<file path="src/rtl/coin_pkg.sv">
// Shared types and constants for the coin detector: coin codes, the
// per-channel state encoding and the dwell-counter width helper.
package coin_pkg;

  typedef logic [1:0] coin_code_t;

  localparam coin_code_t COIN_NONE   = 2'b00;
  localparam coin_code_t COIN_NICKEL = 2'b01;
  localparam coin_code_t COIN_DIME   = 2'b10;

  typedef enum logic [1:0] {
    CH_IDLE = 2'd0,
    CH_QUAL = 2'd1,
    CH_HELD = 2'd2,
    CH_JAM  = 2'd3
  } ch_state_t;

  // Width needed to count up to and including jam_cycles.
  function automatic int occ_width(input int jam_cycles);
    return $clog2(jam_cycles + 1);
  endfunction

endpackage

</file>
<file path="src/rtl/coin_detector_if.sv">
// Sensor/jam-clear inputs and coin-code/status outputs of the detector.
// master drives the sensors (the environment), slave is the detector.
interface coin_detector_if;
  import coin_pkg::*;

  logic       nickel_sense;
  logic       dime_sense;
  logic       jam_clr;
  coin_code_t X;
  logic       coin_reject;
  logic       jam;
  logic [7:0] coin_count;

  modport master (
    output nickel_sense, dime_sense, jam_clr,
    input  X, coin_reject, jam, coin_count
  );

  modport slave (
    input  nickel_sense, dime_sense, jam_clr,
    output X, coin_reject, jam, coin_count
  );

endinterface

</file>
<file path="src/rtl/coin_debounce.sv">
// One sensor channel: 2-flop synchronizer, IDLE/QUAL/HELD/JAM FSM, a
// shared high/low run counter and a dwell counter for jam detection.
module coin_debounce
  import coin_pkg::*;
#(
  parameter int DEBOUNCE_CYCLES = 4,
  parameter int JAM_CYCLES      = 1000
) (
  input  logic clock,
  input  logic reset,
  input  logic sense,
  output logic strobe,
  output logic in_jam
);

  localparam int              OCC_W   = occ_width(JAM_CYCLES);
  localparam logic [7:0]      DB_LAST = 8'(DEBOUNCE_CYCLES - 1);
  localparam logic [OCC_W-1:0] OCC_LIM = OCC_W'(JAM_CYCLES);

  logic [1:0]       sync;   // sync[1] is the metastability-safe copy
  ch_state_t        state;
  logic [7:0]       cnt;    // consecutive highs in QUAL, consecutive lows in HELD/JAM
  logic [OCC_W-1:0] occ;    // cycles spent in QUAL+HELD, including the current one
  logic             s;

  assign s = sync[1];

  // The qualify strobe is decoded from state so the downstream X register
  // can fire on the same edge the channel enters HELD.
  assign strobe = (state == CH_QUAL) && s && (cnt == DB_LAST);
  assign in_jam = (state == CH_JAM);

  // Synchronizer plus channel FSM with its run and dwell counters.
  always_ff @(posedge clock or posedge reset) begin
    if (reset) begin
      sync  <= 2'b00;
      state <= CH_IDLE;
      cnt   <= 8'd0;
      occ   <= '0;
    end else begin
      sync <= {sync[0], sense};
      unique case (state)
        CH_IDLE: begin
          if (s) begin
            state <= CH_QUAL;
            cnt   <= 8'd1;
            occ   <= OCC_W'(1);
          end
        end
        CH_QUAL: begin
          if (!s) begin
            // Glitch: too short to be a coin.
            state <= CH_IDLE;
            cnt   <= 8'd0;
            occ   <= '0;
          end else if (cnt == DB_LAST) begin
            state <= CH_HELD;
            cnt   <= 8'd0;
            occ   <= occ + OCC_W'(1);
          end else begin
            cnt <= cnt + 8'd1;
            occ <= occ + OCC_W'(1);
          end
        end
        CH_HELD: begin
          if (!s && cnt == DB_LAST) begin
            // Clean release wins over a jam decision on the same edge.
            state <= CH_IDLE;
            cnt   <= 8'd0;
            occ   <= '0;
          end else if (occ == OCC_LIM) begin
            state <= CH_JAM;
            cnt   <= 8'd0;
            occ   <= '0;
          end else begin
            cnt <= s ? 8'd0 : cnt + 8'd1;
            occ <= occ + OCC_W'(1);
          end
        end
        CH_JAM: begin
          if (s) begin
            cnt <= 8'd0;
          end else if (cnt == DB_LAST) begin
            state <= CH_IDLE;
            cnt   <= 8'd0;
          end else begin
            cnt <= cnt + 8'd1;
          end
        end
        default: begin
          state <= CH_IDLE;
          cnt   <= 8'd0;
          occ   <= '0;
        end
      endcase
    end
  end

endmodule

</file>
<file path="src/rtl/coin_detector.sv">
// Coin detector top: two debounced channels, arbitration into a one-cycle
// coin code, accepted-coin counter and a sticky jam flag.
module coin_detector
  import coin_pkg::*;
#(
  parameter int DEBOUNCE_CYCLES = 4,
  parameter int JAM_CYCLES      = 1000
) (
  input  logic            clock,
  input  logic            reset,
  coin_detector_if.slave  bus
);

  logic       n_stb, d_stb;
  logic       n_jam, d_jam;
  coin_code_t x_q;
  logic       reject_q;
  logic       jam_q;
  logic [7:0] count_q;

  coin_debounce #(
    .DEBOUNCE_CYCLES (DEBOUNCE_CYCLES),
    .JAM_CYCLES      (JAM_CYCLES)
  ) u_nickel (
    .clock  (clock),
    .reset  (reset),
    .sense  (bus.nickel_sense),
    .strobe (n_stb),
    .in_jam (n_jam)
  );

  coin_debounce #(
    .DEBOUNCE_CYCLES (DEBOUNCE_CYCLES),
    .JAM_CYCLES      (JAM_CYCLES)
  ) u_dime (
    .clock  (clock),
    .reset  (reset),
    .sense  (bus.dime_sense),
    .strobe (d_stb),
    .in_jam (d_jam)
  );

  // Arbitrate strobes into a single-cycle coin code or a reject pulse.
  always_ff @(posedge clock or posedge reset) begin
    if (reset) begin
      x_q      <= COIN_NONE;
      reject_q <= 1'b0;
      count_q  <= 8'd0;
    end else begin
      x_q      <= COIN_NONE;
      reject_q <= 1'b0;
      unique case ({d_stb, n_stb})
        2'b01: begin
          x_q     <= COIN_NICKEL;
          count_q <= count_q + 8'd1;
        end
        2'b10: begin
          x_q     <= COIN_DIME;
          count_q <= count_q + 8'd1;
        end
        2'b11:   reject_q <= 1'b1;  // ambiguous coin, count untouched
        default: ;
      endcase
    end
  end

  // Sticky jam: any channel in JAM keeps it set; clear only once both are out.
  always_ff @(posedge clock or posedge reset) begin
    if (reset) begin
      jam_q <= 1'b0;
    end else if (n_jam || d_jam) begin
      jam_q <= 1'b1;
    end else if (bus.jam_clr) begin
      jam_q <= 1'b0;
    end
  end

  assign bus.X           = x_q;
  assign bus.coin_reject = reject_q;
  assign bus.jam         = jam_q;
  assign bus.coin_count  = count_q;

endmodule

</file>
<file path="src/flat_wrapper.sv">
// flat-port wrapper written by rule: the top's interface ports become plain ports
module coin_detector_flat import coin_pkg::*;
#(
  parameter int DEBOUNCE_CYCLES = 4,
  parameter int JAM_CYCLES      = 1000
)
  (clock, reset, bus_nickel_sense, bus_dime_sense, bus_jam_clr, bus_X, bus_coin_reject, bus_jam, bus_coin_count);
  coin_detector_if bus_i ();
  input  logic clock;
  input  logic reset;
  input wire logic [$bits(bus_i.nickel_sense)-1:0] bus_nickel_sense;
  input wire logic [$bits(bus_i.dime_sense)-1:0] bus_dime_sense;
  input wire logic [$bits(bus_i.jam_clr)-1:0] bus_jam_clr;
  output wire logic [$bits(bus_i.X)-1:0] bus_X;
  output wire logic [$bits(bus_i.coin_reject)-1:0] bus_coin_reject;
  output wire logic [$bits(bus_i.jam)-1:0] bus_jam;
  output wire logic [$bits(bus_i.coin_count)-1:0] bus_coin_count;
  assign bus_i.nickel_sense = bus_nickel_sense;
  assign bus_i.dime_sense = bus_dime_sense;
  assign bus_i.jam_clr = bus_jam_clr;
  assign bus_X = bus_i.X;
  assign bus_coin_reject = bus_i.coin_reject;
  assign bus_jam = bus_i.jam;
  assign bus_coin_count = bus_i.coin_count;
  coin_detector #(.DEBOUNCE_CYCLES(DEBOUNCE_CYCLES), .JAM_CYCLES(JAM_CYCLES)) u_core (.clock(clock), .reset(reset), .bus(bus_i));
endmodule
</file>
<file path="config.mk">
export PLATFORM = asap7
export DESIGN_NAME = coin_detector_flat
export DESIGN_NICKNAME = d
export VERILOG_FILES = /design/src/rtl/coin_pkg.sv /design/src/rtl/coin_detector_if.sv /design/src/rtl/coin_debounce.sv /design/src/rtl/coin_detector.sv /design/src/flat_wrapper.sv
export SDC_FILE = /design/constraint.sdc
export NUM_CORES = 1
export LEC_CHECK = 0
export BUFFER_PORTS_ARGS = -buffer_cell BUFx4_ASAP7_75t_R
export CAP_MARGIN = 40
export CORE_ASPECT_RATIO = 1.25
export CORE_UTILIZATION = 50
export CORNER = TC
export CTS_CLUSTER_SIZE = 25
export DETAILED_ROUTE_END_ITERATION = 10
export PLACE_DENSITY = 0.71
export SETUP_SLACK_MARGIN = 30.0
export SLEW_MARGIN = 20
export SYNTH_ARGS = -nofsm -noshare
export SYNTH_HDL_FRONTEND = slang
export SYNTH_SLANG_ARGS = --single-unit
</file>
<file path="constraint.sdc">
# times in ps, capacitances in fF
create_clock -name clock -period 586 [get_ports clock]
set_input_delay 175.8 -clock clock [delete_from_list [all_inputs] [get_ports clock]]
set_output_delay 175.8 -clock clock [all_outputs]
set_load 0.5 [all_outputs]
</file>
==> results of run 1 <==
## cell type report
type	count	area share [%]
well taps	78	4.32
repair buffers	18	4.21
inverters	33	2.80
flip-flops and latches	56	40.4
tie cells	56	4.66
multi-input cells	206	42.4
clock buffers	5	0.693
clock inverters	3	0.527
## critical path, delay by kind of cell, from the launching register on
family	cells	cell delay, ps
DFF	1	83
buffers and inverters	2	46
## worst min-delay path by stage
stage                                                  from                                end  depth (start not counted)  slack (ps)
final                     u_core.u_nickel.sync[0]$_DFF_PP0_  u_core.u_nickel.sync[1]$_DFF_PP0_                          1          45
after CTS                 u_core.u_nickel.sync[0]$_DFF_PP0_  u_core.u_nickel.sync[1]$_DFF_PP0_                          1          46
after global routing      u_core.u_nickel.sync[0]$_DFF_PP0_  u_core.u_nickel.sync[1]$_DFF_PP0_                          1          48
after floorplan             u_core.u_dime.sync[0]$_DFF_PP0_    u_core.u_dime.sync[1]$_DFF_PP0_                          1          47
after global placement    u_core.u_nickel.sync[0]$_DFF_PP0_  u_core.u_nickel.sync[1]$_DFF_PP0_                          1          47
after detailed placement  u_core.u_nickel.sync[0]$_DFF_PP0_  u_core.u_nickel.sync[1]$_DFF_PP0_                          1          48
## cell families after synthesis
logic type             count (synthesis)
other                                  1
buffers and inverters                 43
AND/OR/NAND/NOR                      126
XOR/XNOR                              21
AO/OA/AOI/OAI                         59
flip-flops                            56
## power groups by stage
| stage | registers [mW] | clock network (mW) | logic [mW] |
|---|---|---|---|
| floorplan | 0.133 | 0 | 0.157 |
| finish | 0.149 | 0.0500 | 0.152 |
| detailed placement | 0.152 | 0 | 0.151 |
| CTS | 0.149 | 0.0514 | 0.151 |
| global route | 0.152 | 0.0542 | 0.161 |
| global placement | 0.152 | 0 | 0.149 |
## synth_stat cells (8+ instances only)
master	count
INVx1	32
OR3x1	22
OA21x2	10
XOR2x2	9
NAND2x1	21
AND2x2	20
XNOR2x1	8
OA211x2	9
OR2x2	8
AO21x1	12
DFFASRHQNx1	56
OAI21x1	10
AND3x1	26
## routing by layer
metal / vias up / GRT usage, % / part of all wire [%]
M1: 1131 / - / -
M2: 1654 / 15.0 / 39
M4: 12 / 1.54 / 6.0
M5: 0 / 1.71 / 1.6
M6: 0 / 0 / 0
M3: 108 / 14.1 / 53
M7: - / 0 / 0
## registers in the layout, indices dropped and copies added, names as in the netlist
name,cells
u_core.bus.X,2
u_core.bus.coin_count,8
u_core.u_dime.occ,10
u_core.u_dime.cnt,8
u_core.u_dime.state,2
u_core.bus.coin_reject,1
u_core.u_nickel.sync,2
u_core.u_nickel.occ,10
u_core.u_nickel.cnt,8
u_core.u_nickel.state,2
u_core.bus.jam,1
u_core.u_dime.sync,2
==> metrics.md, run 1 <==
| Metric | Value |
|---|---|
| Final cell count without fillers | `455` |
| Area growth, synth to finish | `14.2%` |
| Setup slack after layout | `218 ps` |
| Share of total power in combinational logic | `43.3%` |
| Clock Power Share | `14.2%` |
| Die Y | `12.7 microns` |
| Power density cells | `6690 nW/um^2` |
| Period utilisation layout | `62.7%` |
| Post-Syn Area | `46.1 sq um` |
| Multi-input gate area | `22.3 sq um` |
| WHS | `45.2 ps` |
| Most frequent cells in the layout | `56 x DFFASRHQNx1, 56 x TIEHIx1, 31 x INVx1` |
| Die W | `10.6 microns` |
| Post-Route WL | `700 microns` |
| CP required | `410 ps` |
| Pwr Total | `352 uW` |
| R2r setup slk | `235 ps` |
| Most used flip-flop cell after synthesis | `DFFASRHQNx1` |
| Final Cell Area | `52.6 sq um` |
| Via density | `6.38` |
| Routability cong. | `0.555` |
| Pre-CTS setup slack | `242 ps` |
| Filler cell count | `466` |
| Slew headroom | `64.6%` |
| HP Class | `flip-flop to flip-flop` |
| Antenna cells | `0` |
| CTS Hold Buffers Added | `0` |
| Post-route M2 wirelength | `272 microns` |
| Number of buffers added on ports | `16` |
| Placed cell count | `445` |
| M3 WL post-DR | `372 microns` |
| Worst-Skew Late Latency | `63 ps` |
| Internal | `199 uW` |
| Yosys top cell by area | `DFFASRHQNx1` |
| Worst r2r src | `u_core.u_nickel.state[1]$_DFFE_PP0P_` |
| Largest cells by area after synthesis | `DFFASRHQNx1 46%, AND3x1 4.9%, OR3x1 4.2%` |
| Post-synth ARST share | `100%` |
| Compound-Gate Fraction of Synth Area | `15.6%` |
| CTS H-Tree Depth | `2` |
| Post-synthesis simple-gate area fraction | `25.3%` |
| CTS buffer count | `5` |
| Share of the synthesized area in the top cell type | `46.1%` |
| Run status | `complete, no violations` |
| Post-CTS Setup Inserts | `0` |
| Worst-Margin Slew | `113 ps` |
| Fin util | `58.6%` |
| CTS Root Cell | `BUFx2` |
| Sequential fraction of the synthesis area | `46.1%` |
| # Max-Cap Violations | `0` |
| Vias | `2905` |
| Max Fanout on Critical Path | `3` |
| Drt first pass iters | `4` |
| DR WL M4 | `42 microns` |
| Post-synthesis xor/xnor area fraction | `7.57%` |
| Largest family of logic cells by synthesized area | `simple AND/OR/NAND/NOR gates` |
| Count of final hold-check violations | `0` |
| Core Region | `89.8 sq um` |
| Critical Path Start | `u_core.bus.coin_count[3]$_DFFE_PP0P_` |
| Largest net degree at the start of global routing | `57` |
| FF+latch area | `21.2 sq um` |
| Initial core utilization | `51.3%` |
| Area of placed instances | `51.4 sq um` |
| DR iter-0 viols | `74` |
| Distinct cells, synth | `38` |
| Avg WL per Cell | `1.54 microns` |
| Peak VDD IR | `1870 uV` |
| Die area | `135 sq um` |
| Clock Skew | `8.42 ps` |
| Clock Tree Buf Depth | `2` |
| Max Fclk | `2.72 GHz` |
| Total negative slack | `0 ps` |
| Rows | `39` |
| Critical-path top delay cell | `DFFASRHQNx1` |
| Worst reg2reg endpoint | `u_core.u_nickel.occ[9]$_DFFE_PP0P_` |
| HPWL Detailed | `499 microns` |
| Layout cell share with drive strength beyond 1 | `25.2%` |
| Vias in the first global route | `2698` |
| # nets final | `381` |
| Setup CP Type | `flip-flop to output port` |
| Seq pwr share | `42.5%` |
| Leakage power | `36.2 nW` |
| Register bit total from synthesis | `56` |
| Final setup fails | `0` |
| CTS tree | `built` |
| Worst setup SP type | `flip-flop` |
| Ys Warns | `1` |
| First-pass GRT wire length | `1200 microns` |
| Largest stage delay, worst path | `83 ps` |
| I/O pins | `17` |
| Clock sink count | `56` |
| Switching Share | `43.4%` |
| Total gr overflow | `0` |
| Switching pwr | `153 uW` |
| RSZ-0062 raised after global routing | `false` |
| Max-slew violation count | `0` |
| Worst reg-to-reg path cell count | `5` |
| CP endpoint | `bus_coin_count[3]` |
| DRC Markers | `0` |
| Critical Path End Type | `output port` |
| Worst-path clk slew | `55 ps` |
| Cell count after synthesis | `306` |
| Final Critical Period | `368 ps` |
| Synthesized area per cell | `0.151 sq um` |
| Worst Path Arrival | `192 ps` |
| Post-synthesis adder-cell area fraction | `0%` |
| Cell Chain, Critical Path | `INVx1, BUFx4` |
| Total track usage | `6.64%` |
| ANT nets after route | `0` |
| Post-CTS sizing | `0` |
Power figures use the tool's default switching activity.
==> run 2, diff against run 1 <==
--- a/config.mk
+++ b/config.mk
@@ -5,6 +5,7 @@
 export SDC_FILE = /design/constraint.sdc
 export NUM_CORES = 1
 export LEC_CHECK = 0
+export ABC_AREA = 1
 export BUFFER_PORTS_ARGS = -buffer_cell BUFx4_ASAP7_75t_R
 export CAP_MARGIN = 40
 export CORE_ASPECT_RATIO = 1.25
@@ -12,7 +13,7 @@
 export CORNER = TC
 export CTS_CLUSTER_SIZE = 25
 export DETAILED_ROUTE_END_ITERATION = 10
-export PLACE_DENSITY = 0.71
+export PLACE_DENSITY = 0.73
 export SETUP_SLACK_MARGIN = 30.0
 export SLEW_MARGIN = 20
 export SYNTH_ARGS = -nofsm -noshare
==> constraint.sdc (replaced) <==
# times in ps, capacitances in fF
create_clock -name clock -period 320 [get_ports clock]
set_input_delay 96 -clock clock [delete_from_list [all_inputs] [get_ports clock]]
set_output_delay 96 -clock clock [all_outputs]
set_load 0.5 [all_outputs]
==> run 2 against run 1 <==
- clock skew is 3.7 ps lower
- register-to-register slack worse by 190 ps
- clock power grew 100%
- first-iteration DRC count decreased by 43%
- area after synthesis is 24% higher
- die area is 19% higher
- critical path depth is the same
- hold slack worse by 6.5 ps
==> metrics.md, run 2 <==
| Metric | Value |
|---|---|
| Internal | `412 uW` |
| Peak VDD IR | `4620 uV` |
| Hold worst-path end | `u_core.u_nickel.sync[0]$_DFF_PP0_` |
| Die area | `161 sq um` |
| Rows | `43` |
| Core Region | `110 sq um` |
| M2 GRT Util | `14.3%` |
| # Max-Cap Violations | `0` |
| M3 WL post-DR | `504 microns` |
| DR WL M4 | `47 microns` |
| Sequential fraction of the synthesis area | `37.2%` |
| Count of final hold-check violations | `0` |
| Vias in the first global route | `3392` |
| First-pass GRT wire length | `1510 microns` |
| Antenna cells | `0` |
| Total gr overflow | `0` |
| Number of buffers added on ports | `16` |
| Largest cells by area after synthesis | `DFFASRHQNx1 37%, NAND2x1 7.8%, NOR2x1 7.5%` |
| Total track usage | `6.97%` |
| Register bit total from synthesis | `56` |
| Fin util | `60.9%` |
| Clock Tree Buf Depth | `2` |
| Pwr Total | `782 uW` |
| HP Class | `input pin to flip-flop` |
| Most frequent cells in the layout | `56 x DFFASRHQNx1, 56 x TIEHIx1, 54 x INVx1` |
| CP required | `224 ps` |
| Worst r2r src | `u_core.u_dime.state[0]$_DFFE_PP0P_` |
| Period utilisation layout | `87.6%` |
| # nets final | `531` |
| Synth top cells by count | `57 x INVx1, 56 x DFFASRHQNx1, 51 x NAND2x1` |
| Initial core utilization | `51.7%` |
| HP Start | `bus_nickel_sense` |
| Worst-path clk slew | `32 ps` |
| DRC Markers | `0` |
| Cell count after synthesis | `414` |
| Final Critical Period | `280 ps` |
| I/O pins | `17` |
| Worst reg2reg endpoint | `u_core.u_dime.occ[5]$_DFFE_PP0P_` |
| Drt first pass iters | `2` |
| Final Cell Area | `67.2 sq um` |
| Largest net degree at the start of global routing | `26` |
| R2r setup slk | `43 ps` |
| Clock sink count | `56` |
| Switching pwr | `370 uW` |
| Slew headroom | `75.1%` |
| Post-Syn Area | `57.0 sq um` |
| CTS tree | `built` |
| Routability cong. | `0.532` |
| Post-Route WL | `889 microns` |
| Seq pwr share | `29.7%` |
| Synthesized area per cell | `0.138 sq um` |
| RSZ-0062 raised after global routing | `false` |
| Setup CP Type | `flip-flop to output port` |
| Switching Share | `47.3%` |
| Yosys top cell by area | `DFFASRHQNx1` |
| CTS H-Tree Depth | `2` |
| Worst Path Arrival | `184 ps` |
| CTS Root Cell | `BUFx4` |
| Post-synth ARST share | `100%` |
| Worst reg-to-reg path cell count | `7` |
| Area growth, synth to finish | `17.9%` |
| Post-route M2 wirelength | `326 microns` |
| Vias | `3611` |
| ANT nets after route | `0` |
| Worst-Margin Slew | `79.7 ps` |
| Max-slew violation count | `0` |
| Via density | `5.89` |
| Final cell count without fillers | `613` |
| Avg WL per Cell | `1.45 microns` |
| Worst-Skew Late Latency | `60 ps` |
| Final setup fails | `0` |
| Die Y | `13.9 microns` |
| Power density cells | `11600 nW/um^2` |
| Area of placed instances | `64.2 sq um` |
| CTS Hold Buffers Added | `0` |
| Run status | `complete, no violations` |
| Clock Skew | `4.69 ps` |
| CTS buffer count | `5` |
| Most common cell in the netlist | `INVx1` |
| Clock Power Share | `13.1%` |
| Total negative slack | `0 ps` |
| Max Fclk | `3.57 GHz` |
| Critical Path End Type | `output port` |
| Ys Warns | `1` |
| HPWL Detailed | `703 microns` |
| Die W | `11.6 microns` |
| M3 usage | `16.1%` |
| Distinct cells, synth | `37` |
| Worst setup SP type | `flip-flop` |
| Top flop regs | `u_core.u_dime.occ: 10 flops, u_core.u_nickel.occ: 10 flops` |
| Gr busiest metal | `M3` |
| Share of the synthesized area in the top cell type | `37.2%` |
| Share of total power in combinational logic | `57.3%` |
| Layout cell share with drive strength beyond 1 | `30.0%` |
| Hold Crit Depth | `1` |
| M4 usage | `1.56%` |
| Leakage power | `53.1 nW` |
| Max Fanout on Critical Path | `4` |
| Placed cell count | `582` |
| Filler cell count | `598` |
| Most used flip-flop cell after synthesis | `DFFASRHQNx1` |
| DR iter-0 viols | `42` |
[run 2: cell count changes after synthesis, moves of 8 or more]
cell     delta
OAI21x1    +16
NOR2x1     +42
OR3x1      -20
OA211x2     -9
AND3x1     -17
INVx1      +25
NAND2x1    +30
NOR2x2      +8
NAND2x2    +14
AOI21x1    +26
XOR2x2     +15
[run 2: worst max-delay path: stages (launching register included)]
cell and delay [ps]:
DFFASRHQNx1 73, INVx2 22, BUFx4 29
[run 2: final cells by class]
type                    count  area, sq um  area share, %
clock buffers               6        0.583          0.867
repair buffers             59         5.69           8.46
clock inverters             2        0.190          0.282
well taps                  86         2.51           3.73
tie cells                  56         2.45           3.64
multi-input cells         282         31.4           46.7
inverters                  66         3.16           4.71
flip-flops and latches     56         21.2           31.6
[run 2: worst max path at each step]
stage,startpoint,endpoint,slack (ps),depth (start not counted)
6_report,u_core.bus.coin_count[6]$_DFFE_PP0P_,bus_coin_count[6],40,2
5_1_grt,u_core.u_nickel.state[1]$_DFFE_PP0P_,u_core.u_nickel.occ[6]$_DFFE_PP0P_,29,5
4_1_cts,u_core.bus.coin_count[4]$_DFFE_PP0P_,bus_coin_count[4],30,2
3_5_place_dp,u_core.u_dime.state[0]$_DFFE_PP0P_,u_core.u_dime.cnt[5]$_DFFE_PP0P_,26,8
3_3_place_gp,u_core.u_dime.state[0]$_DFFE_PP0P_,u_core.u_dime.cnt[6]$_DFFE_PP0P_,30,8
2_1_floorplan,u_core.u_dime.state[0]$_DFFE_PP0P_,u_core.u_dime.cnt[5]$_DFFE_PP0P_,42,8
[run 2: layer usage]
layer / vias to the layer above / share of wire (%)
M1: 1452 / -
M3: 120 / 57
M6: 0 / 0
M4: 7 / 5.3
M2: 2032 / 37
M7: - / 0
M5: 0 / 1.1
[run 2: cells by family after synthesis]
family | count (synthesis) | synth area share (%)
buffers and inverters | 75 | 7.57
XOR/XNOR | 30 | 8.52
AO/OA/AOI/OAI | 80 | 15.9
AND/OR/NAND/NOR | 172 | 30.7
flip-flops | 56 | 37.2
other | 1 | 0.0767
[run 2: power by group through the flow]
| stage | clock [mW] | sequential, mW | combinational (mW) |
|---|---|---|---|
| final | 0.102 | 0.232 | 0.448 |
| after global routing | 0.111 | 0.235 | 0.471 |
| after CTS | 0.105 | 0.236 | 0.410 |
| after detailed placement | 0 | 0.242 | 0.406 |
| after global placement | 0 | 0.241 | 0.401 |
| after floorplan | 0 | 0.235 | 0.362 |
[run 2: metrics by stage]
| step | hold WS, ps | setup WS [ps] |
|---|---|---|
| floorplan | 46.6 | 41.7 |
| global placement | 46.9 | 29.8 |
| detailed placement | 47.7 | 26.2 |
| CTS | 37.6 | 30.1 |
| global route | 34.0 | 29.2 |
| finish | 38.7 | 39.6 |
[run 2: repair_timing]
item | in CTS | in global routing
pin swaps | 0 | 4
setup buffers | 2 | 21
gates resized for setup | 2 | 0
setup endpoints to repair | 7 | 23
==> run 3, diff against run 2 <==
--- a/config.mk
+++ b/config.mk
@@ -13,7 +13,7 @@
 export CORNER = TC
 export CTS_CLUSTER_SIZE = 25
 export DETAILED_ROUTE_END_ITERATION = 10
-export PLACE_DENSITY = 0.73
+export PLACE_DENSITY = 0.82
 export SETUP_SLACK_MARGIN = 30.0
 export SLEW_MARGIN = 20
 export SYNTH_ARGS = -nofsm -noshare
==> run 3 against run 2 <==
- critical endpoint is now bus_coin_count[3]
- via count is 2.3% lower
- critical path depth stayed put
- utilization is 0.45 points lower
- first-iteration DRC count is 40% higher
==> metrics.md, run 3 (synthesis gave the netlist of run 2 again) <==
| Metric | Value |
|---|---|
| Run status | `complete, no violations` |
| I/O pins | `17` |
| Cell Chain, Critical Path | `INVx1, BUFx4` |
| Rows | `43` |
| Share of total power in combinational logic | `56.7%` |
| Initial core utilization | `51.7%` |
| # Max-Cap Violations | `0` |
| Leakage power | `52.2 nW` |
| Layout cell share with drive strength beyond 1 | `29.2%` |
| Avg WL per Cell | `1.41 microns` |
| Period utilisation layout | `88.6%` |
| Worst r2r src | `u_core.u_nickel.state[1]$_DFFE_PP0P_` |
| Largest net degree at the start of global routing | `57` |
| Final Critical Period | `284 ps` |
| DR iter-0 viols | `59` |
| Switching Share | `47.0%` |
| Die W | `11.6 microns` |
| Switching pwr | `367 uW` |
| Worst setup SP type | `flip-flop` |
| Crit path max-delay family | `flip-flops` |
| Max-slew violation count | `0` |
| Final setup fails | `0` |
| Power density cells | `11700 nW/um^2` |
| CTS tree | `built` |
| WP buf/inv | `2` |
| Total track usage | `6.85%` |
| CTS Root Cell | `BUFx4` |
| CTS H-Tree Depth | `2` |
| Worst Path Arrival | `188 ps` |
| Top flop regs | `u_core.u_dime.occ: 10 flops, u_core.u_nickel.occ: 10 flops` |
| Largest stage delay, worst path | `76 ps` |
| RSZ-0062 raised after global routing | `false` |
| Final Cell Area | `66.7 sq um` |
| Most frequent cells in the layout | `56 x DFFASRHQNx1, 56 x TIEHIx1, 54 x INVx1` |
| Die Y | `13.9 microns` |
| CTS buffer count | `5` |
| ANT nets after route | `0` |
| Vias | `3527` |
| Die area | `161 sq um` |
| Max Fclk | `3.53 GHz` |
| Multi-input gate area | `31.5 sq um` |
| Worst reg-to-reg path cell count | `6` |
| Routability cong. | `0.547` |
| Slew headroom | `66.7%` |
| Number of buffers added on ports | `16` |
| Critical-path top delay cell | `DFFASRHQNx1` |
| Final cell count without fillers | `606` |
| Area growth, synth to finish | `17.1%` |
| Filler cell count | `554` |
| FF+latch area | `21.2 sq um` |
| # nets final | `525` |
| Seq pwr share | `29.5%` |
| Hold Crit Depth | `1` |
| CP required | `224 ps` |
| HP Class | `input pin to flip-flop` |
| Clock Tree Buf Depth | `2` |
| Via density | `5.82` |
| Worst-path clk slew | `30 ps` |
| Total negative slack | `0 ps` |
| R2r setup slk | `40 ps` |
| Clock Skew | `4.32 ps` |
| HPWL Detailed | `652 microns` |
| Placed cell count | `581` |
| Area of placed instances | `64.1 sq um` |
| Internal | `414 uW` |
| Core Region | `110 sq um` |
| Worst reg2reg endpoint | `u_core.u_nickel.cnt[1]$_DFFE_PP0P_` |
| Post-Route WL | `853 microns` |
| Count of final hold-check violations | `0` |
| Setup CP Type | `flip-flop to output port` |
| DRC Markers | `0` |
| First-pass GRT wire length | `1490 microns` |
| Peak VDD IR | `4760 uV` |
| Max Fanout on Critical Path | `3` |
| Drt first pass iters | `3` |
| Clock sink count | `56` |
| CTS Hold Buffers Added | `0` |
| Total gr overflow | `0` |
| Clock Power Share | `13.8%` |
| Vias in the first global route | `3370` |
| Critical Path End Type | `output port` |
| Worst-Skew Late Latency | `61 ps` |
| Antenna cells | `0` |
| HP Start | `bus_nickel_sense` |
| Hold worst-path end | `u_core.u_nickel.sync[0]$_DFF_PP0_` |
| Worst-Margin Slew | `107 ps` |
-- run 3: layout make-up --
type / count / share of cell area [%]
Timing Repair Buffer: 53 / 7.65
Tap cell: 86 / 3.76
Multi-Input combinational cell: 282 / 47.2
Inverter: 66 / 4.74
Tie cell: 56 / 3.67
Clock inverter: 1 / 0.131
Clock buffer: 6 / 1.07
Sequential cell: 56 / 31.8
-- run 3: timing repair --
item,4_1_cts,5_1_grt
resized for setup,2,1
setup buffers,5,13
pin swaps,0,3
endpoints found under the setup margin,11,24
gates cloned,0,0
-- run 3: worst max-delay path by stage --
stage | to | start | depth (start not counted) | slack, ps
after floorplan | u_core.u_dime.cnt[5]$_DFFE_PP0P_ | u_core.u_dime.state[0]$_DFFE_PP0P_ | 8 | 42
after global placement | u_core.u_dime.cnt[5]$_DFFE_PP0P_ | u_core.u_dime.state[1]$_DFFE_PP0P_ | 8 | 24
after detailed placement | u_core.u_dime.cnt[6]$_DFFE_PP0P_ | u_core.u_dime.state[1]$_DFFE_PP0P_ | 8 | 20
after CTS | u_core.u_nickel.occ[6]$_DFFE_PP0P_ | u_core.u_nickel.occ[0]$_DFFE_PP0P_ | 8 | 30
after global routing | bus_coin_count[3] | u_core.bus.coin_count[3]$_DFFE_PP0P_ | 2 | 30
final | bus_coin_count[3] | u_core.bus.coin_count[3]$_DFFE_PP0P_ | 2 | 36
-- run 3: routing by layer --
| layer | GRT usage [%] | vias up | wire (microns) |
|---|---|---|---|
| M1 | - | 1438 | - |
| M2 | 15.4 | 1979 | 325 |
| M3 | 14.7 | 101 | 465 |
| M4 | 1.54 | 9 | 52 |
| M5 | 1.53 | 0 | 10 |
| M6 | 0 | 0 | 0 |
| M7 | 0 | - | 0 |
-- run 3: through the flow --
step | total power, mW | utilization [%] | worst slack (ps) | hold WS [ps]
2_1_floorplan | 0.596 | - | 41.7 | 46.6
3_3_place_gp | 0.635 | 58.1 | 24.1 | 47.3
3_5_place_dp | 0.641 | 58.1 | 19.7 | 47.4
4_1_cts | 0.758 | 59.3 | 30.5 | 37.7
5_1_grt | 0.814 | 60.5 | 30.3 | 34.4
6_report | 0.780 | 60.5 | 36.4 | 38.8
-- run 3: worst reg2reg max path, stage by stage, from the launching register on --
cell         delay (ps)
DFFASRHQNx1          92
AND2x2               43
NAND2x2              38
INVx2                25
OA21x2               28
AO21x1               25
AOI21x1              13
-- run 3: power by group through the flow --
stage	Clock, mW	Sequential, mW	Combinational, mW
finish	0.108	0.230	0.443
detailed placement	0	0.242	0.399
global route	0.116	0.234	0.465
CTS	0.110	0.232	0.416
floorplan	0	0.235	0.362
global placement	0	0.241	0.395
